===== src/rtl/risc8_bus_pkg.sv =====
`default_nettype none
// ============================================================================
// Module      : risc8_bus_pkg
// Description : Shared encodings for the risc8 bus responder
// Revision    : 1.0 - initial release
// ============================================================================
package risc8_bus_pkg;

    localparam logic [1:0] ST_IDLE = 2'd0;
    localparam logic [1:0] ST_WAIT = 2'd1;
    localparam logic [1:0] ST_RESP = 2'd2;

    localparam logic [1:0] CSR_MASK = 2'd0;
    localparam logic [1:0] CSR_PEND = 2'd1;
    localparam logic [1:0] CSR_CTRL = 2'd2;
    localparam logic [1:0] CSR_ID   = 2'd3;

    localparam logic [7:0] ID_VALUE    = 8'hA5;
    localparam logic [7:0] UNMAPPED_RD = 8'hFF;

    typedef enum logic [1:0] {
        RGN_RAM  = 2'd0,
        RGN_CSR  = 2'd1,
        RGN_IACK = 2'd2,
        RGN_NONE = 2'd3
    } region_t;

endpackage
`default_nettype wire


===== src/rtl/risc8_irq_ctrl.sv =====
`default_nettype none
// ============================================================================
// Module      : risc8_irq_ctrl
// Description : 8-source edge-triggered interrupt controller with ack clear
// Revision    : 1.0 - initial release
// ============================================================================
module risc8_irq_ctrl
    import risc8_bus_pkg::*;
#(
    parameter logic [4:0] VEC_BASE = 5'b00010
) (
    input  logic       clk,
    input  logic       rst_n,
    input  logic [7:0] irq,
    input  logic       mask_we,
    input  logic [7:0] mask_wdata,
    input  logic [7:0] pend_clr,
    input  logic       ack,
    output logic [7:0] mask,
    output logic [7:0] pend,
    output logic       intr,
    output logic [7:0] vector
);

    logic [7:0] r_irq_q;
    logic [7:0] r_mask;
    logic [7:0] r_pend;
    logic       r_int;

    logic [7:0] w_active;
    logic [7:0] w_rise;
    logic [7:0] w_ack_clr;
    logic [2:0] w_idx;
    logic       w_any;

    // Ascending scan: the last (highest) active bit wins
    always_comb begin
        w_active = r_pend & r_mask;
        w_any    = |w_active;
        w_idx    = 3'd0;
        for (int i = 0; i < 8; i++) begin
            if (w_active[i]) w_idx = i[2:0];
        end
    end

    assign w_rise    = irq & ~r_irq_q;
    assign w_ack_clr = (ack && w_any) ? (8'b1 << w_idx) : 8'h00;

    always_ff @(posedge clk or negedge rst_n) begin
        if (!rst_n) begin
            r_irq_q <= 8'h00;
            r_mask  <= 8'h00;
            r_pend  <= 8'h00;
            r_int   <= 1'b0;
        end else begin
            r_irq_q <= irq;
            r_int   <= w_any;
            // A fresh edge overrides a same-cycle clear of that bit
            r_pend  <= (r_pend & ~(pend_clr | w_ack_clr)) | w_rise;
            if (mask_we) r_mask <= mask_wdata;
        end
    end

    assign mask   = r_mask;
    assign pend   = r_pend;
    assign intr   = r_int;
    assign vector = w_any ? {VEC_BASE, w_idx} : UNMAPPED_RD;

endmodule
`default_nettype wire


===== src/rtl/risc8_bus_resp.sv =====
`default_nettype none
// ============================================================================
// Module      : risc8_bus_resp
// Description : Bus target for the risc8 core: scratch RAM, CSR page, IRQ ctrl
// Revision    : 1.0 - initial release
// ============================================================================
module risc8_bus_resp
    import risc8_bus_pkg::*;
#(
    parameter int          RAM_AW   = 6,
    parameter logic [15:0] RAM_BASE = 16'h0000,
    parameter logic [15:0] CSR_BASE = 16'hFF00,
    parameter logic [1:0]  WAIT_RST = 2'd1,
    parameter int          TIMEOUT  = 8,
    parameter logic [4:0]  VEC_BASE = 5'b00010
) (
    input  logic        clk,
    input  logic        rst_n,
    input  logic        cycle,
    input  logic        write,
    input  logic        ifetch,
    input  logic        iack,
    input  logic [15:0] address,
    input  logic [7:0]  data_out,
    output logic [7:0]  data_in,
    output logic        ready,
    output logic        intr,
    input  logic [7:0]  irq,
    output logic        bus_err
);

    localparam int               CNT_W   = $clog2(TIMEOUT + 4);
    localparam logic [CNT_W-1:0] CNT_ONE = CNT_W'(1);

    logic [1:0]        r_state;
    logic [1:0]        w_next;
    logic [CNT_W-1:0]  r_cnt;
    logic [CNT_W-1:0]  w_load_cnt;
    region_t           r_rgn;
    region_t           w_rgn;
    logic [RAM_AW-1:0] r_addr;
    logic              r_write;
    logic [7:0]        r_wdata;
    logic [1:0]        r_wait;
    logic [7:0]        r_mem [2**RAM_AW];

    logic [7:0] w_rdata;
    logic       w_commit;
    logic       w_csr_we;
    logic [7:0] irq_mask;
    logic [7:0] irq_pend;
    logic [7:0] irq_vector;

    always_comb begin
        if (iack)                                          w_rgn = RGN_IACK;
        else if (address[15:2] == CSR_BASE[15:2])          w_rgn = RGN_CSR;
        else if (address[15:RAM_AW] == RAM_BASE[15:RAM_AW]) w_rgn = RGN_RAM;
        else                                               w_rgn = RGN_NONE;
    end

    assign w_load_cnt = (w_rgn == RGN_NONE) ? CNT_W'(TIMEOUT - 1) : CNT_W'(r_wait);

    always_ff @(posedge clk or negedge rst_n) begin
        if (!rst_n) r_state <= ST_IDLE;
        else        r_state <= w_next;
    end

    // cnt holds the remaining wait clocks; leaving WAIT on 1 lands RESP at n+1+WAIT
    always_comb begin
        w_next = r_state;
        case (r_state)
            ST_IDLE: if (cycle) w_next = (w_load_cnt == '0) ? ST_RESP : ST_WAIT;
            ST_WAIT: begin
                if (!cycle)                w_next = ST_IDLE;
                else if (r_cnt <= CNT_ONE) w_next = ST_RESP;
            end
            ST_RESP: w_next = ST_IDLE;
            default: w_next = ST_IDLE;
        endcase
    end

    always_comb begin
        ready   = (r_state == ST_RESP);
        bus_err = ready && (r_rgn == RGN_NONE);
        data_in = ready ? w_rdata : 8'h00;
    end

    always_ff @(posedge clk or negedge rst_n) begin
        if (!rst_n) begin
            r_cnt   <= '0;
            r_rgn   <= RGN_RAM;
            r_addr  <= '0;
            r_write <= 1'b0;
            r_wdata <= 8'h00;
        end else if (r_state == ST_IDLE && cycle) begin
            r_cnt   <= w_load_cnt;
            r_rgn   <= w_rgn;
            r_addr  <= address[RAM_AW-1:0];
            r_write <= write && !ifetch && !iack;
            r_wdata <= data_out;
        end else if (r_state == ST_WAIT && r_cnt != '0) begin
            r_cnt   <= r_cnt - CNT_ONE;
        end
    end

    assign w_commit = (r_state == ST_RESP) && r_write;
    assign w_csr_we = w_commit && (r_rgn == RGN_CSR);

    always_ff @(posedge clk) begin
        if (w_commit && r_rgn == RGN_RAM) r_mem[r_addr] <= r_wdata;
    end

    always_ff @(posedge clk or negedge rst_n) begin
        if (!rst_n)                                  r_wait <= WAIT_RST;
        else if (w_csr_we && r_addr[1:0] == CSR_CTRL) r_wait <= r_wdata[1:0];
    end

    always_comb begin
        w_rdata = UNMAPPED_RD;
        case (r_rgn)
            RGN_RAM:  w_rdata = r_mem[r_addr];
            RGN_IACK: w_rdata = irq_vector;
            RGN_CSR: begin
                case (r_addr[1:0])
                    CSR_MASK: w_rdata = irq_mask;
                    CSR_PEND: w_rdata = irq_pend;
                    CSR_CTRL: w_rdata = {6'b000000, r_wait};
                    default:  w_rdata = ID_VALUE;
                endcase
            end
            default:  w_rdata = UNMAPPED_RD;
        endcase
    end

    risc8_irq_ctrl #(
        .VEC_BASE (VEC_BASE)
    ) u_irq_ctrl (
        .clk        (clk),
        .rst_n      (rst_n),
        .irq        (irq),
        .mask_we    (w_csr_we && r_addr[1:0] == CSR_MASK),
        .mask_wdata (r_wdata),
        .pend_clr   ((w_csr_we && r_addr[1:0] == CSR_PEND) ? r_wdata : 8'h00),
        .ack        ((r_state == ST_RESP) && (r_rgn == RGN_IACK)),
        .mask       (irq_mask),
        .pend       (irq_pend),
        .intr       (intr),
        .vector     (irq_vector)
    );

endmodule
`default_nettype wire


===== config.mk =====
export PLATFORM = asap7
export DESIGN_NAME = risc8_bus_resp
export DESIGN_NICKNAME = d
export VERILOG_FILES = /design/src/rtl/risc8_bus_pkg.sv /design/src/rtl/risc8_irq_ctrl.sv /design/src/rtl/risc8_bus_resp.sv
export SDC_FILE = /design/constraint.sdc
export NUM_CORES = 1
export LEC_CHECK = 0
export BUFFER_PORTS_ARGS = -buffer_cell BUFx4_ASAP7_75t_R
export CORE_MARGIN = 1.2
export CORE_UTILIZATION = 43
export CORNER = WC
export CTS_CLUSTER_DIAMETER = 25
export DETAILED_ROUTE_END_ITERATION = 8
export SLEW_MARGIN = 20
export SYNTH_ARGS = -nofsm -noshare
export SYNTH_HDL_FRONTEND = slang
export SYNTH_SLANG_ARGS = --single-unit
export TNS_END_PERCENT = 100

===== constraint.sdc =====
# times in ps, capacitances in fF
create_clock -name clk -period 1483 [get_ports clk]
set_input_delay 296.6 -clock clk [delete_from_list [all_inputs] [get_ports clk]]
set_output_delay 296.6 -clock clk [all_outputs]
set_load 10 [all_outputs]

===== asap7_excerpts/config.mk =====
# From asap7/config.mk (excerpt)
# A value set with ?= is a default, which the design's own settings replace.
export DONT_USE_CELLS          = *x1p*_ASAP7* *xp*_ASAP7*
export DONT_USE_CELLS          += SDF* ICG*
export IO_PLACER_H             ?= M4
export IO_PLACER_V             ?= M5
export PLACE_DENSITY ?= 0.60
export MIN_ROUTING_LAYER       ?= M2
export MIN_CLK_ROUTING_LAYER   ?= M4
export MAX_ROUTING_LAYER       ?= M7

===== asap7_excerpts/tech.lef =====
# From asap7/lef/asap7_tech_1x_201209.lef (excerpt)
LAYER M1
  TYPE ROUTING ;
  DIRECTION VERTICAL ;
  PITCH 0.036 ;
  WIDTH 0.018 ;
END M1
LAYER M2
  TYPE ROUTING ;
  DIRECTION HORIZONTAL ;
  WIDTH 0.018 ;
  PITCH 0.045 0.036 ;
END M2
LAYER M3
  TYPE ROUTING ;
  DIRECTION VERTICAL ;
  PITCH 0.036 ;
  WIDTH 0.018 ;
END M3
LAYER M4
  TYPE ROUTING ;
  DIRECTION HORIZONTAL ;
  PITCH 0.048 ;
  WIDTH 0.024 ;
END M4
LAYER M5
  TYPE ROUTING ;
  DIRECTION VERTICAL ;
  PITCH 0.048 ;
  WIDTH 0.024 ;
END M5
LAYER M6
  TYPE ROUTING ;
  DIRECTION HORIZONTAL ;
  PITCH 0.064 ;
  WIDTH 0.032 ;
END M6
LAYER M7
  TYPE ROUTING ;
  DIRECTION VERTICAL ;
  PITCH 0.064 ;
  WIDTH 0.032 ;
  TYPE ROUTING ;
  DIRECTION VERTICAL ;
END M7
# From asap7/lef/asap7sc7p5t_28_R_1x_220121a.lef (excerpt)
SITE asap7sc7p5t
  CLASS CORE ;
  SIZE 0.054 BY 0.270 ;
END asap7sc7p5t

===== asap7_excerpts/setRC.tcl =====
# From asap7/setRC.tcl (excerpt)
# Resistance in kohm and capacitance in fF, per um of wire. Final timing uses extracted values instead.
set_layer_rc -layer M2 -resistance 4.62311E-02 -capacitance 1.84542E-01
set_layer_rc -layer M3 -resistance 3.63251E-02 -capacitance 1.53955E-01
set_layer_rc -layer M4 -resistance 2.03083E-02 -capacitance 1.89434E-01
set_layer_rc -layer M5 -resistance 1.93005E-02 -capacitance 1.71593E-01
set_layer_rc -layer M6 -resistance 1.18619E-02 -capacitance 1.76146E-01
set_layer_rc -layer M7 -resistance 1.25311E-02 -capacitance 1.47030E-01
set_wire_rc -signal -resistance 3.23151E-02 -capacitance 1.73323E-01
set_wire_rc -clock -resistance 5.13971E-02 -capacitance 1.44549E-01

===== asap7_excerpts/cells.lib =====
/* Excerpt of the cell library that the flow read, with its values unchanged. It holds, for a
   selection of cell families, the type with the most total area after synthesis (run 1). It also
   covers part of the worst setup path after synthesis (run 1). Some of that path's arcs have their
   delay table, in full. Of an arc's conditions, only those that set its delay on the path are kept.
   The other tables are samples, cut to their first index points. All files have the units and
   conditions of the first. Other cells, attributes and tables are omitted. */
/* asap7/lib/NLDM/asap7sc7p5t_AO_RVT_SS_nldm_211120.lib.gz */
library (asap7sc7p5t_AO_RVT_SS_nldm_211120) {
  delay_model : table_lookup;
  capacitive_load_unit (1,ff);
  leakage_power_unit : "1pW";
  time_unit : "1ps";
  voltage_unit : "1V";
  nom_temperature : 100;
  nom_voltage : 0.63;
  operating_conditions (PVT_0P63V_100C) {
    process : 1;
    temperature : 100;
    voltage : 0.63;
  }
  lu_table_template (delay_template_7x7_x1) {
    variable_1 : input_net_transition;
    variable_2 : total_output_net_capacitance;
  }
  cell (AO21x1_ASAP7_75t_R) {
    area : 0.08748;
    pin (Y) {
      direction : output;
      function : "(A1 * A2) + (B)";
      timing () {
        related_pin : "B";
        timing_sense : positive_unate;
        timing_type : combinational;
        when : "(!A1 * A2)";
        cell_fall (delay_template_7x7_x1) {
          index_1 ("5, 10, 20, 40, 80, 160, 320");
          index_2 ("0.72, 1.44, 2.88, 5.76, 11.52, 23.04, 46.08");
          values ( \
            "31.2939, 35.9284, 43.8623, 58.3496, 86.4216, 142.189, 253.517", \
            "32.5565, 37.1781, 45.1118, 59.6041, 87.6796, 143.442, 254.774", \
            "34.9007, 39.5338, 47.4676, 61.9615, 90.0488, 145.816, 257.153", \
            "39.6074, 44.2429, 52.202, 66.7101, 94.7986, 150.574, 261.908", \
            "46.4002, 51.3717, 59.6695, 74.382, 102.516, 158.295, 269.628", \
            "56.1711, 61.4026, 69.9784, 84.9869, 113.421, 169.265, 280.581", \
            "69.7435, 75.4813, 84.6152, 100.108, 128.731, 184.926, 296.471" \
          );
        }
      }
    }
    pin (A1) {
      direction : input;
      capacitance : 0.514506;
    }
    pin (A2) {
      direction : input;
      capacitance : 0.528252;
    }
    pin (B) {
      direction : input;
      capacitance : 0.529141;
    }
  }
  cell (AOI21x1_ASAP7_75t_R) {
    area : 0.11664;
    leakage_power () {
      value : 1808.77;
    }
    pin (Y) {
      direction : output;
      function : "(!A1 * !B) + (!A2 * !B)";
    }
    pin (A1) {
      direction : input;
      capacitance : 1.02945;
    }
    pin (A2) {
      direction : input;
      capacitance : 0.885352;
    }
    pin (B) {
      direction : input;
      capacitance : 1.06635;
    }
  }
}
/* asap7/lib/NLDM/asap7sc7p5t_INVBUF_RVT_SS_nldm_220122.lib.gz */
library (asap7sc7p5t_INVBUF_RVT_SS_nldm_211120) {
  lu_table_template (delay_template_7x7_x1) {
    variable_1 : input_net_transition;
    variable_2 : total_output_net_capacitance;
  }
  cell (BUFx3_ASAP7_75t_R) {
    area : 0.08748;
    pin (Y) {
      direction : output;
      function : "A";
      timing () {
        related_pin : "A";
        timing_sense : positive_unate;
        timing_type : combinational;
        cell_fall (delay_template_7x7_x1) {
          index_1 ("5, 10, 20, 40, 80, 160, 320");
          index_2 ("1.44, 2.88, 5.76, 11.52, 23.04, 46.08, 92.16");
          values ( \
            "24.8193, 28.1881, 33.8516, 43.8214, 62.7618, 100.097, 174.548", \
            "26.432, 29.8185, 35.4588, 45.4512, 64.3912, 101.754, 176.216", \
            "30.0864, 33.4763, 39.1304, 49.1311, 68.0859, 105.434, 179.877", \
            "37.0392, 40.4033, 46.0787, 56.0753, 74.8951, 112.239, 186.67", \
            "47.6339, 51.3206, 57.2445, 67.4644, 86.3942, 123.388, 197.774", \
            "61.529, 65.5229, 72.0153, 82.5057, 101.724, 138.992, 212.794", \
            "79.2514, 83.8899, 91.0093, 102.165, 121.673, 158.937, 233.361" \
          );
        }
      }
    }
    pin (A) {
      direction : input;
      capacitance : 0.587707;
    }
  }
}
/* asap7/lib/NLDM/asap7sc7p5t_OA_RVT_SS_nldm_211120.lib.gz */
library (asap7sc7p5t_OA_RVT_SS_nldm_211120) {
  cell (OA21x2_ASAP7_75t_R) {
    area : 0.10206;
    leakage_power () {
      value : 2495.68;
    }
    pin (Y) {
      direction : output;
      function : "(A1 * B) + (A2 * B)";
    }
    pin (A1) {
      direction : input;
      capacitance : 0.513005;
    }
    pin (A2) {
      direction : input;
      capacitance : 0.542924;
    }
    pin (B) {
      direction : input;
      capacitance : 0.531608;
    }
  }
}
/* asap7/lib/NLDM/asap7sc7p5t_SEQ_RVT_SS_nldm_220123.lib */
library (asap7sc7p5t_SEQ_RVT_SS_nldm_220123) {
  lu_table_template (delay_template_7x7) {
    variable_1 : input_net_transition;
    variable_2 : total_output_net_capacitance;
  }
  power_lut_template (passive_power_template_7x1) {
    variable_1 : input_transition_time;
  }
  cell (DFFASRHQNx1_ASAP7_75t_R) {
    area : 0.37908;
    pin (QN) {
      direction : output;
      function : "IQN";
      timing () {
        related_pin : "CLK";
        timing_sense : non_unate;
        timing_type : rising_edge;
        cell_fall (delay_template_7x7) {
          index_1 ("5, 10, 20, 40, 80, 160, 320");
          index_2 ("0.72, 1.44, 2.88, 5.76, 11.52, 23.04, 46.08");
          values ( \
            "80.3453, 89.6984, 103.894, 124.444, 157.11, 215.258, 327.35", \
            "82.1774, 91.5516, 105.75, 126.286, 158.988, 217.08, 329.112", \
            "85.879, 95.2297, 109.433, 129.978, 162.66, 220.817, 332.963", \
            "92.7843, 102.134, 116.347, 136.878, 169.595, 227.733, 339.94", \
            "103.8, 113.186, 127.4, 147.952, 180.674, 238.76, 350.848", \
            "119.48, 128.851, 143.06, 163.615, 196.357, 254.443, 366.515", \
            "141.763, 151.05, 165.217, 185.76, 218.484, 276.574, 388.898" \
          );
        }
      }
    }
    pin (CLK) {
      direction : input;
      capacitance : 0.433982;
    }
    pin (D) {
      direction : input;
      capacitance : 0.527811;
    }
    pin (RESETN) {
      direction : input;
      capacitance : 0.704025;
    }
    pin (SETN) {
      direction : input;
      capacitance : 1.02641;
    }
    ff (IQN,IQNN) {
      clear : "!SETN";
      clocked_on : "CLK";
      next_state : "!D";
      preset : "!RESETN";
    }
  }
  cell (DFFHQNx1_ASAP7_75t_R) {
    area : 0.2916;
    leakage_power () {
      value : 3148.24;
    }
    pin (QN) {
      direction : output;
      function : "IQN";
    }
    pin (CLK) {
      direction : input;
      capacitance : 0.446638;
      internal_power () {
        when : "(!D * !QN)";
        fall_power (passive_power_template_7x1) {
          index_1 ("5, 10");
          values ( \
            "0.451302, 0.449199" \
          );
        }
      }
    }
    pin (D) {
      direction : input;
      capacitance : 0.524726;
    }
    ff (IQN,IQNN) {
      clocked_on : "CLK";
      next_state : "!D";
    }
  }
}
/* asap7/lib/NLDM/asap7sc7p5t_SIMPLE_RVT_SS_nldm_211120.lib.gz */
library (asap7sc7p5t_SIMPLE_RVT_SS_nldm_211120) {
  cell (AND3x1_ASAP7_75t_R) {
    area : 0.08748;
    leakage_power () {
      value : 1507.8;
    }
    pin (Y) {
      direction : output;
      function : "(A * B * C)";
    }
    pin (A) {
      direction : input;
      capacitance : 0.548668;
    }
    pin (B) {
      direction : input;
      capacitance : 0.511133;
    }
    pin (C) {
      direction : input;
      capacitance : 0.510343;
    }
  }
  cell (NAND2x1_ASAP7_75t_R) {
    area : 0.08748;
    leakage_power () {
      value : 1019.9;
    }
    pin (Y) {
      direction : output;
      function : "(!A) + (!B)";
    }
    pin (A) {
      direction : input;
      capacitance : 0.924899;
    }
    pin (B) {
      direction : input;
      capacitance : 0.924444;
    }
  }
}

## Use of the excerpt's cells after synthesis (run 1)

Instances and area:

| cell | number | area of all instances (sq um) |
|---|---|---|
| DFFHQNx1 | 512 | 149.299 |
| AOI21x1 | 384 | 44.790 |
| AND3x1 | 359 | 31.405 |
| NAND2x1 | 262 | 22.920 |
| OA21x2 | 212 | 21.637 |
| DFFASRHQNx1 | 50 | 18.954 |
| AO21x1 | 127 | 11.110 |
| BUFx3 | 37 | 3.237 |
| other types (37) | 1015 | 93.181 |
| all cells | 2958 | 396.532 |

## Worst setup path after synthesis (run 1), arc by arc

Ideal clock, no wire load.

| launch | value |
|---|---|
| path type | register -> output |
| clock arrival at the launching flip-flop | 0.0 ps |

Arcs:

| cell | pins | edges | input transition (ps) | load capacitance (fF) | cell delay (ps) | output arrival (ps) |
|---|---|---|---|---|---|---|
| DFFASRHQNx1 | CLK to QN | rise to fall | 0.0 | 2.17 | 95.1 | 95.1 |
| BUFx12f | A to Y | fall to fall | 52.6 | 10.11 | 41.8 | 136.9 |
| BUFx12f | A to Y | fall to fall | 18.0 | 7.88 | 29.6 | 166.5 |
| BUFx6f | A to Y | fall to fall | 14.7 | 6.15 | 30.7 | 197.2 |
| BUFx3 | A to Y | fall to fall | 17.7 | 6.02 | 38.7 | 235.9 |
| OA211x2 | A2 to Y | fall to fall | 27.2 | 0.51 | 50.6 | 286.5 |
| OR3x1 | C to Y | fall to fall | 19.7 | 0.37 | 43.5 | 330.1 |
| OA211x2 | C to Y | fall to fall | 15.4 | 0.53 | 54.7 | 384.8 |
| AO21x1 | B to Y | fall to fall | 19.8 | 0.82 | 35.5 | 420.3 |
| AOI211x1 | B to Y | fall to rise | 16.8 | 0.81 | 23.0 | 443.3 |
| AOI221x1 | B1 to Y | rise to fall | 36.1 | 10.00 | 110.2 | 553.5 |

| at the end point | value |
|---|---|
| arrival time | 553.5 ps |
| required time | 1186.4 ps |
| slack | 632.9 ps |

==> flow_summary.ini, run 1 <==
[floorplanning]
io_pins = 49
initial_core_util_pct = 43.7
fp-row-count = 111
die_area_um2 = 1070
fp.dieH_um = 32.8
core_area_um2 = 908
die_x_um = 32.8

[synthesis]
yosys_warnings = 1
yosys-top-cells-area = DFFHQNx1, AOI21x1, AND3x1
synthDistinctLibCells = 45
syn_area_um2 = 397
async_reset_ff_share_pct = 8.90
synth_cells = 2958
synth_seq_cells = 562
ys_seq_area_share_pct = 42.4
syn_area_per_cell_um2 = 0.134
synth_top_area_cell = DFFHQNx1
synth_commonest_cells = DFFHQNx1, AOI21x1, AND3x1
netlist.area_leader.share_pct = 37.7
synth.most_common_cell = DFFHQNx1
yosys_most_used_dff = DFFHQNx1

[clock_tree]
tritoncts = built
cts_setup_buffers = 0
clk_pin_slew_worst_paths_ps = 23
htreeDepth = 2
cts_root_buf = BUFx8
ctsResizeCount = 0
cts_hold_buf = 0
cts_buffers = 35
cts_sinks = 562
clk_path_buf_depth = 3
clkLatencyLatePin_ps = 137

[setup_path]
critPathKind = reg -> out
r2r_slack_ps = 537
start_kind = flop
end_kind = output pin
path_max_fanout = 35
worst_ep_required_time_ps = 1186
arrival_ps = 1014

[run_status]
status = complete, no violations

[drt]
via_per_inst = 8.93
vias = 28400
postRouteAntennaNets = 0
drc = 0
avgRoutedWirePerCell_um = 3.32
drt_wl_total_mm = 10.6
first_iter_violations = 714
first_pass_iters = 4

[cells_and_area]
fin_area_um2 = 413
fillerInstances = 4356
post-route-util_pct = 45.5
drive_above_1_share_pct = 24.4
area_growth_syn_to_layout_pct = 4.24
nNetsFinal = 2918
diodes = 0

[worst_hold_path]
hold_path_class = reg -> reg

[power_and_ir_drop]
fin_total_pwr_uw = 916
p_switching_uw = 309
internal-power_uw = 602
power_density_nw_per_um2 = 2220
clkPwrFrac_pct = 30.8
seq_power_share_pct = 39.3
ir_drop_v = 0.00107
p_leak_uw = 5.19
p_sw_share_pct = 33.7
p_comb_share_pct = 29.9

[placed_design]
dp.final_hpwl_mm = 6.43
numPortBuffers = 48
place.gp.congestion = 0.582
place_area_um2 = 396

[sta]
clock_skew_ps = 15.7
fin_crit_sh_pct = 88.4
fmax_mhz = 763
worst_slew_pin_slew_ps = 256
finalMaxSlewViolations = 0
slew_headroom_pct = 19.9
finalHoldViolations = 0
finalSetupTns_ps = 0
final_period_minus_worst_setup_slack_ps = 1310
grt_setup_unrepaired = false
setup_viol = 0

[job]
drv_cap = 0

[grt]
grt_pass1_vias = 24600
grt_pass1_wl_mm = 15.3
grt_max_degree = 80
grt-ovfl-total = 0
gr-usage-all-layers_pct = 11.4
-- per-stage QoR --
stage	setup slack, ps	hold WS [ps]	cells
after global routing	154	78.6	3184
after floorplan	633	73.8	3007
after global placement	315	75.7	3108
after detailed placement	308	76.5	3112
final	173	75.7	3184
after CTS	158	76.6	3175
-- layer usage --
layer,up-vias,part of all wire [%],routed length [µm],GRT usage (%)
M2,16300,40,4190,28.3
M5,0,1.3,138,1.17
M6,0,0,0,0
M4,154,9.8,1040,2.06
M7,-,0,0,0
M3,1899,49,5190,23.8
M1,10100,-,-,-
-- worst paths after layout --
kind / startpoint / end / cells past startpoint
min reg2reg: r_mem[52][5]$_DFFE_PP_ / r_mem[52][5]$_DFFE_PP_ / 1
min in group asynchronous: rst_n / r_wdata[3]$_DFFE_PN0P_ / 1
max: r_addr[0]$_DFFE_PN0P_ / data_in[1] / 12
min: r_mem[52][5]$_DFFE_PP_ / r_mem[52][5]$_DFFE_PP_ / 1
max in group asynchronous: rst_n / r_wait[0]$_DFFE_PN1P_ / 1
max reg2reg: r_addr[0]$_DFFE_PN0P_ / r_mem[23][6]$_DFFE_PP_ / 9
-- registers in the layout, summed over array words and instances (netlist names), 4 cells and up --
name	cells
r_addr	6
u_irq_ctrl.pend	8
u_irq_ctrl.mask	8
u_irq_ctrl.r_irq_q	8
r_wdata	8
r_cnt	4
r_mem	512
-- power by group through the flow --
| stage | Clock, µW | Combinational (µW) | Sequential (µW) |
|---|---|---|---|
| after floorplan | 0 | 219 | 367 |
| after global placement | 0 | 260 | 371 |
| after detailed placement | 0 | 261 | 371 |
| after CTS | 283 | 262 | 360 |
| after global routing | 293 | 282 | 360 |
| final | 282 | 274 | 360 |
-- worst max-delay path, stage by stage (launching register included) --
cell	delay, ps
DFFASRHQNx1	108
BUFx6f	49
BUFx16f	44
BUFx16f	47
OR2x2	105
BUFx5	116
NOR2x1	34
OR4x1	61
OA211x2	58
AO221x1	48
AO221x1	56
OA31x2	44
BUFx4	58
-- placed cells by master (no fill, tap or decap), types with 6 or more instances in the layout --
cell	count
BUFx16f	40
NAND2x1	262
NOR2x1	67
OA222x2	9
OAI22x1	20
OA33x2	7
BUFx6f	7
AND4x1	8
OR2x2	29
BUFx5	15
BUFx2	25
BUFx4	48
DFFASRHQNx1	50
TIEHIx1	50
INVx3	7
BUFx3	8
AOI21x1	384
OR3x1	54
AO21x1	127
INVx1	171
OA211x2	114
AND2x2	117
AO32x1	13
OA22x2	26
AND3x1	359
BUFx10	6
OAI21x1	36
BUFx4f	7
AO221x1	44
OA21x2	212
OR4x1	19
DFFHQNx1	512
-- cell families (layout without fill, tap and decap cells) --
group	Yosys count	count (layout)	share of synthesized area (%)
other	1	50	0.0110
buffers and inverters	449	348	7.35
AND/OR/NAND/NOR	932	932	20.9
AO/OA/AOI/OAI	1014	1014	29.3
flip-flops	562	562	42.4
-- cell type report --
cell class              instances  area, µm²  share of cell area [%]
clock buffers                  54       13.5                    3.26
repair buffers                108       12.9                    3.12
clock inverters                 9       1.41                   0.342
well taps                     278       8.11                    1.96
multi-input cells            1946        199                    48.2
flip-flops and latches        562        168                    40.7
tie cells                      50       2.19                   0.529
inverters                     177       7.90                    1.91
No activity file was read; power rests on OpenSTA's default activity.
==> inputs of run 2 (changes only) <==
==> constraint.sdc (replaced) <==
# times in ps, capacitances in fF
create_clock -name clk -period 1483 [get_ports clk]
set_input_delay 148.3 -clock clk [delete_from_list [all_inputs] [get_ports clk]]
set_output_delay 148.3 -clock clk [all_outputs]
set_load 10 [all_outputs]
==> flow_summary.ini, run 2 (synthesis gave the netlist of run 1 again) <==
[power_and_ir_drop]
power_density_nw_per_um2 = 2220
p_leak_uw = 5.17
fin_total_pwr_uw = 916
ir_drop_v = 0.00122

[clock_tree]
clk_pin_slew_worst_paths_ps = 24
clkLatencyLatePin_ps = 138
cts_buffers = 35
clk_path_buf_depth = 3
cts_sinks = 562
cts_root_buf = BUFx8
cts_setup_buffers = 0
cts_hold_buf = 0
ctsResizeCount = 0
tritoncts = built
htreeDepth = 2

[drt]
avgRoutedWirePerCell_um = 3.29
wl_m4_um = 976
vias = 28000
wl_m3_mm = 5.11
drc = 0
via_per_inst = 8.79
first_pass_iters = 6
wl_m2_mm = 4.18
first_iter_violations = 877
postRouteAntennaNets = 0
drt_wl_total_mm = 10.5

[setup_path]
critPathKind = reg -> out
worst_ep_required_time_ps = 1335
end_kind = output pin
cp_top_family = buffers and inverters
arrival_ps = 993
crit_slowest_cell = NAND2x2
critical-path-max-stage-delay_ps = 138
path_buf_inv = 4
path_max_fanout = 32
timing.critical_path.cells = BUFx2 > INVx3 > NAND2x2 > BUFx5 > NOR2x1 > OR4x1 > AO32x1 > OR5x1 > OA211x2 > BUFx4
start_kind = flop
r2r_slack_ps = 523

[sta]
clock_skew_ps = 14.3
fmax_mhz = 876
fin_crit_sh_pct = 77.0
finalHoldViolations = 0
finalMaxSlewViolations = 0
fin_ws_ps = 341
whs_ps = 23.6
grt_setup_unrepaired = false
worst_slew_pin_slew_ps = 254
setup_viol = 0
slew_headroom_pct = 20.6
finalSetupTns_ps = 0
final_period_minus_worst_setup_slack_ps = 1142

[grt]
grt_max_degree = 74
grt_pass1_vias = 24100
grt-ovfl-total = 0
grt_pass1_wl_mm = 15.2
gr-usage-all-layers_pct = 11.4

[cells_and_area]
diodes = 0
largest_reg_flops = 512
post-route-util_pct = 45.4
mostFrequentLayoutCell = DFFHQNx1
nNetsFinal = 2918
area_growth_syn_to_layout_pct = 4.00
layout_common_cells = DFFHQNx1, AOI21x1, AND3x1
fillerInstances = 4375
drive_above_1_share_pct = 24.4
largest-register = r_mem

[placed_design]
preCtsSetupSlack_ps = 490
numPortBuffers = 48
place.gp.congestion = 0.570
dp.final_hpwl_mm = 6.39

[floorplanning]
initial_core_util_pct = 43.7
fp.dieH_um = 32.8
io_pins = 49
core_area_um2 = 908
die_area_um2 = 1070
fp-row-count = 111
die_x_um = 32.8

[worst_hold_path]
hold_path_class = in -> reg

[run_status]
status = complete, no violations

[job]
drv_cap = 0
[run 2: cell count changes in the layout (fill, tap and decap cells not counted), moves of 2 or more]
| cell | delta |
|---|---|
| BUFx12 | +2 |
| BUFx16f | -7 |
| BUFx4f | +5 |
| INVx8 | +2 |
| BUFx5 | +2 |
| BUFx3 | +2 |
| BUFx6f | -3 |
[run 2: path summary, 6_finish.rpt]
path                            depth (start not counted)              startpoint                               to
worst max-delay path                                   10   r_addr[0]$_DFFE_PN0P_                       data_in[4]
worst max register to register                          8   r_addr[1]$_DFFE_PN0P_           r_mem[26][6]$_DFFE_PP_
worst min register to register                          1  r_mem[41][2]$_DFFE_PP_           r_mem[41][2]$_DFFE_PP_
worst min-delay path                                    1                  irq[0]  u_irq_ctrl.r_irq_q[0]$_DFF_PN0_
max in group asynchronous                               1                   rst_n            r_wait[0]$_DFFE_PN1P_
min in group asynchronous                               1                   rst_n  u_irq_ctrl.r_irq_q[6]$_DFF_PN0_
[run 2: worst register-to-register path, stage by stage, from the launching register on]
cell         delay (ps)
DFFASRHQNx1         159
INVx4                84
BUFx5               114
AND2x2              132
AND2x2              113
BUFx3               127
NAND2x1             134
NAND2x1              38
OA21x2               38
[run 2: cell type report]
type                            count  area, µm²  share of cell area [%]
Clock inverter                      8       1.09                   0.265
Clock buffer                       56       13.9                    3.38
Multi-Input combinational cell   1946        199                    48.3
Tap cell                          278       8.11                    1.97
Tie cell                           50       2.19                   0.530
Inverter                          177       7.90                    1.92
Sequential cell                   562        168                    40.8
Timing Repair Buffer              108       11.8                    2.87
[run 2: report_power, final]
part	switching, µW	leakage (µW)	total, µW	internal [µW]
clock network	131	0.310	286	155
registers	5.79	1.78	358	351
logic	172	3.08	272	96.9
total	308	5.17	916	603
[run 2: stage by stage]
step | cell area (µm²) | cells
floorplan | 399 | 3007
global route | 412 | 3185
finish | 412 | 3185
global placement | 395 | 3111
detailed placement | 396 | 3117
CTS | 411 | 3181
[run 2: per-layer routing]
metal | up-vias | track usage [%] | part of all wire (%)
M7 | - | 0 | 0
M6 | 0 | 0 | 0
M5 | 0 | 1.71 | 2.0
M4 | 141 | 2.23 | 9.3
M3 | 1721 | 23.0 | 49
M2 | 16000 | 28.1 | 40
M1 | 10100 | - | -
==> inputs of run 3 (changes only) <==
==> constraint.sdc (replaced) <==
# times in ps, capacitances in fF
create_clock -name clk -period 1070 [get_ports clk]
set_input_delay 107 -clock clk [delete_from_list [all_inputs] [get_ports clk]]
set_output_delay 107 -clock clk [all_outputs]
set_load 10 [all_outputs]
==> flow_summary.ini, run 3 (synthesis gave the netlist of run 1 again) <==
[power_and_ir_drop]
ir_drop_v = 0.00123
p_comb_share_pct = 29.5
p_leak_uw = 5.27
p_switching_uw = 428
p_sw_share_pct = 33.0
power_density_nw_per_um2 = 3110
clkPwrFrac_pct = 32.1
seq_power_share_pct = 38.3
internal-power_uw = 864

[drt]
via_per_inst = 8.86
first_pass_iters = 5
drt_wl_total_mm = 10.8
postRouteAntennaNets = 0
avgRoutedWirePerCell_um = 3.37
wl_m2_mm = 4.18
vias = 28400
drc = 0
wl_m3_mm = 5.38
wl_m4_mm = 1.07
first_iter_violations = 703

[sta]
fin_crit_sh_pct = 97.4
final_period_minus_worst_setup_slack_ps = 1042
setup_viol = 0
finalSetupTns_ps = 0
fmax_mhz = 959
finalHoldViolations = 0
clock_skew_ps = 14.0
grt_setup_unrepaired = false
worst_slew_pin_slew_ps = 259
finalMaxSlewViolations = 0
slew_headroom_pct = 19.2

[setup_path]
crit_slowest_cell = DFFASRHQNx1
arrival_ps = 935
end_kind = output pin
timing.critical_path.cells = BUFx6f > BUFx24 > BUFx16f > AND2x2 > AO221x1 > OA221x2 > AOI211x1 > AND4x1 > OAI22x1 > BUFx4
critPathKind = reg -> out
startpoint = r_addr[1]$_DFFE_PN0P_
worst_ep_required_time_ps = 963
worstReg2RegStart = r_addr[1]$_DFFE_PN0P_
path_max_fanout = 44
critical-path-max-stage-delay_ps = 153
start_kind = flop

[cells_and_area]
finalNonFillerCells = 3212
fillerInstances = 4398
largest-register = r_mem
nNetsFinal = 2946
layout_common_cells = DFFHQNx1, AOI21x1, AND3x1
mostFrequentLayoutCell = DFFHQNx1
drive_above_1_share_pct = 25.1
area_growth_syn_to_layout_pct = 5.03
diodes = 0
largest_reg_flops = 512

[floorplanning]
die_area_um2 = 1070
core_area_um2 = 908
fp.dieH_um = 32.8
initial_core_util_pct = 43.7
fp-row-count = 111
die_x_um = 32.8
io_pins = 49

[worst_hold_path]
hold_path_class = in -> async

[clock_tree]
clk_pin_slew_worst_paths_ps = 23
cts_root_buf = BUFx8
htreeDepth = 2
cts_sinks = 562
clkLatencyLatePin_ps = 135
clk_path_buf_depth = 3
tritoncts = built
cts_buffers = 35
ctsResizeCount = 0

[placed_design]
dp.final_hpwl_mm = 6.80
place.gp.congestion = 0.589
post-place-cells = 3127
numPortBuffers = 48

[grt]
grt-ovfl-total = 0
gr-usage-all-layers_pct = 11.7
grt_max_degree = 88
grt_pass1_vias = 24600
grt_pass1_wl_mm = 15.6

[run_status]
status = complete, no violations

[job]
drv_cap = 0
## run 3: changes by cell type in the layout (fill, tap and decap cells not counted), sizes merged
cell | previous run | this run
INV | 184 | 185
CKINVDC | 1 | 0
BUF | 164 | 191
## run 3: layout make-up
type	count	area, µm²	area share [%]
multi-input cells	1946	199	47.8
flip-flops and latches	562	168	40.4
clock buffers	55	15.2	3.66
repair buffers	136	15.1	3.63
well taps	278	8.11	1.95
inverters	177	7.90	1.90
tie cells	50	2.19	0.525
clock inverters	8	0.598	0.144
## run 3: final timing paths
path                       cells past startpoint  slack (ps)                              end
setup / recovery                              10          28                       data_in[0]
hold / removal                                 1          10              r_write$_DFFE_PN0P_
setup reg to reg                               7         217           r_mem[19][7]$_DFFE_PP_
hold reg to reg                                1          76           r_mem[49][5]$_DFFE_PP_
max in group asynchronous                      1         963            r_wait[0]$_DFFE_PN1P_
min in group clk                               2          11  u_irq_ctrl.r_irq_q[5]$_DFF_PN0_
## run 3: routing by layer
| layer | GRT usage (%) | vias to the layer above |
|---|---|---|
| M7 | 0 | - |
| M6 | 0 | 0 |
| M5 | 1.65 | 2 |
| M4 | 2.29 | 152 |
| M3 | 24.3 | 1837 |
| M2 | 28.6 | 16300 |
| M1 | - | 10200 |
## run 3: power by group through the flow
stage	logic (µW)	registers [µW]	clock network [µW]
global route	394	497	432
finish	383	497	417
floorplan	302	508	0
CTS	364	498	417
detailed placement	363	513	0
global placement	360	514	0
## run 3: metrics by stage
stage | instance area (µm²) | setup WS (ps) | hold WS, ps | util, % | total power, µW
finish | 416 | 27.7 | 10.3 | 45.9 | 1300
global route | 416 | 13.9 | 3.80 | 45.9 | 1320
CTS | 413 | 43.6 | 3.27 | 45.5 | 1280
detailed placement | 397 | 192 | 76.3 | 43.7 | 876
global placement | 396 | 207 | 75.6 | 43.7 | 874
floorplan | 399 | 409 | 64.2 | - | 810
## run 3: timing repair
item,CTS,global route
hold endpoints to repair,8,0
hold buffers,8,0
setup buffers,0,0
## run 3: critical path, delay by kind of cell, from the launching register on
kind	cells	cell delay, ps
buffers and inverters	4	215
AO/OA/AOI/OAI	4	194
AND/OR/NAND/NOR	2	180
flip-flops	1	153
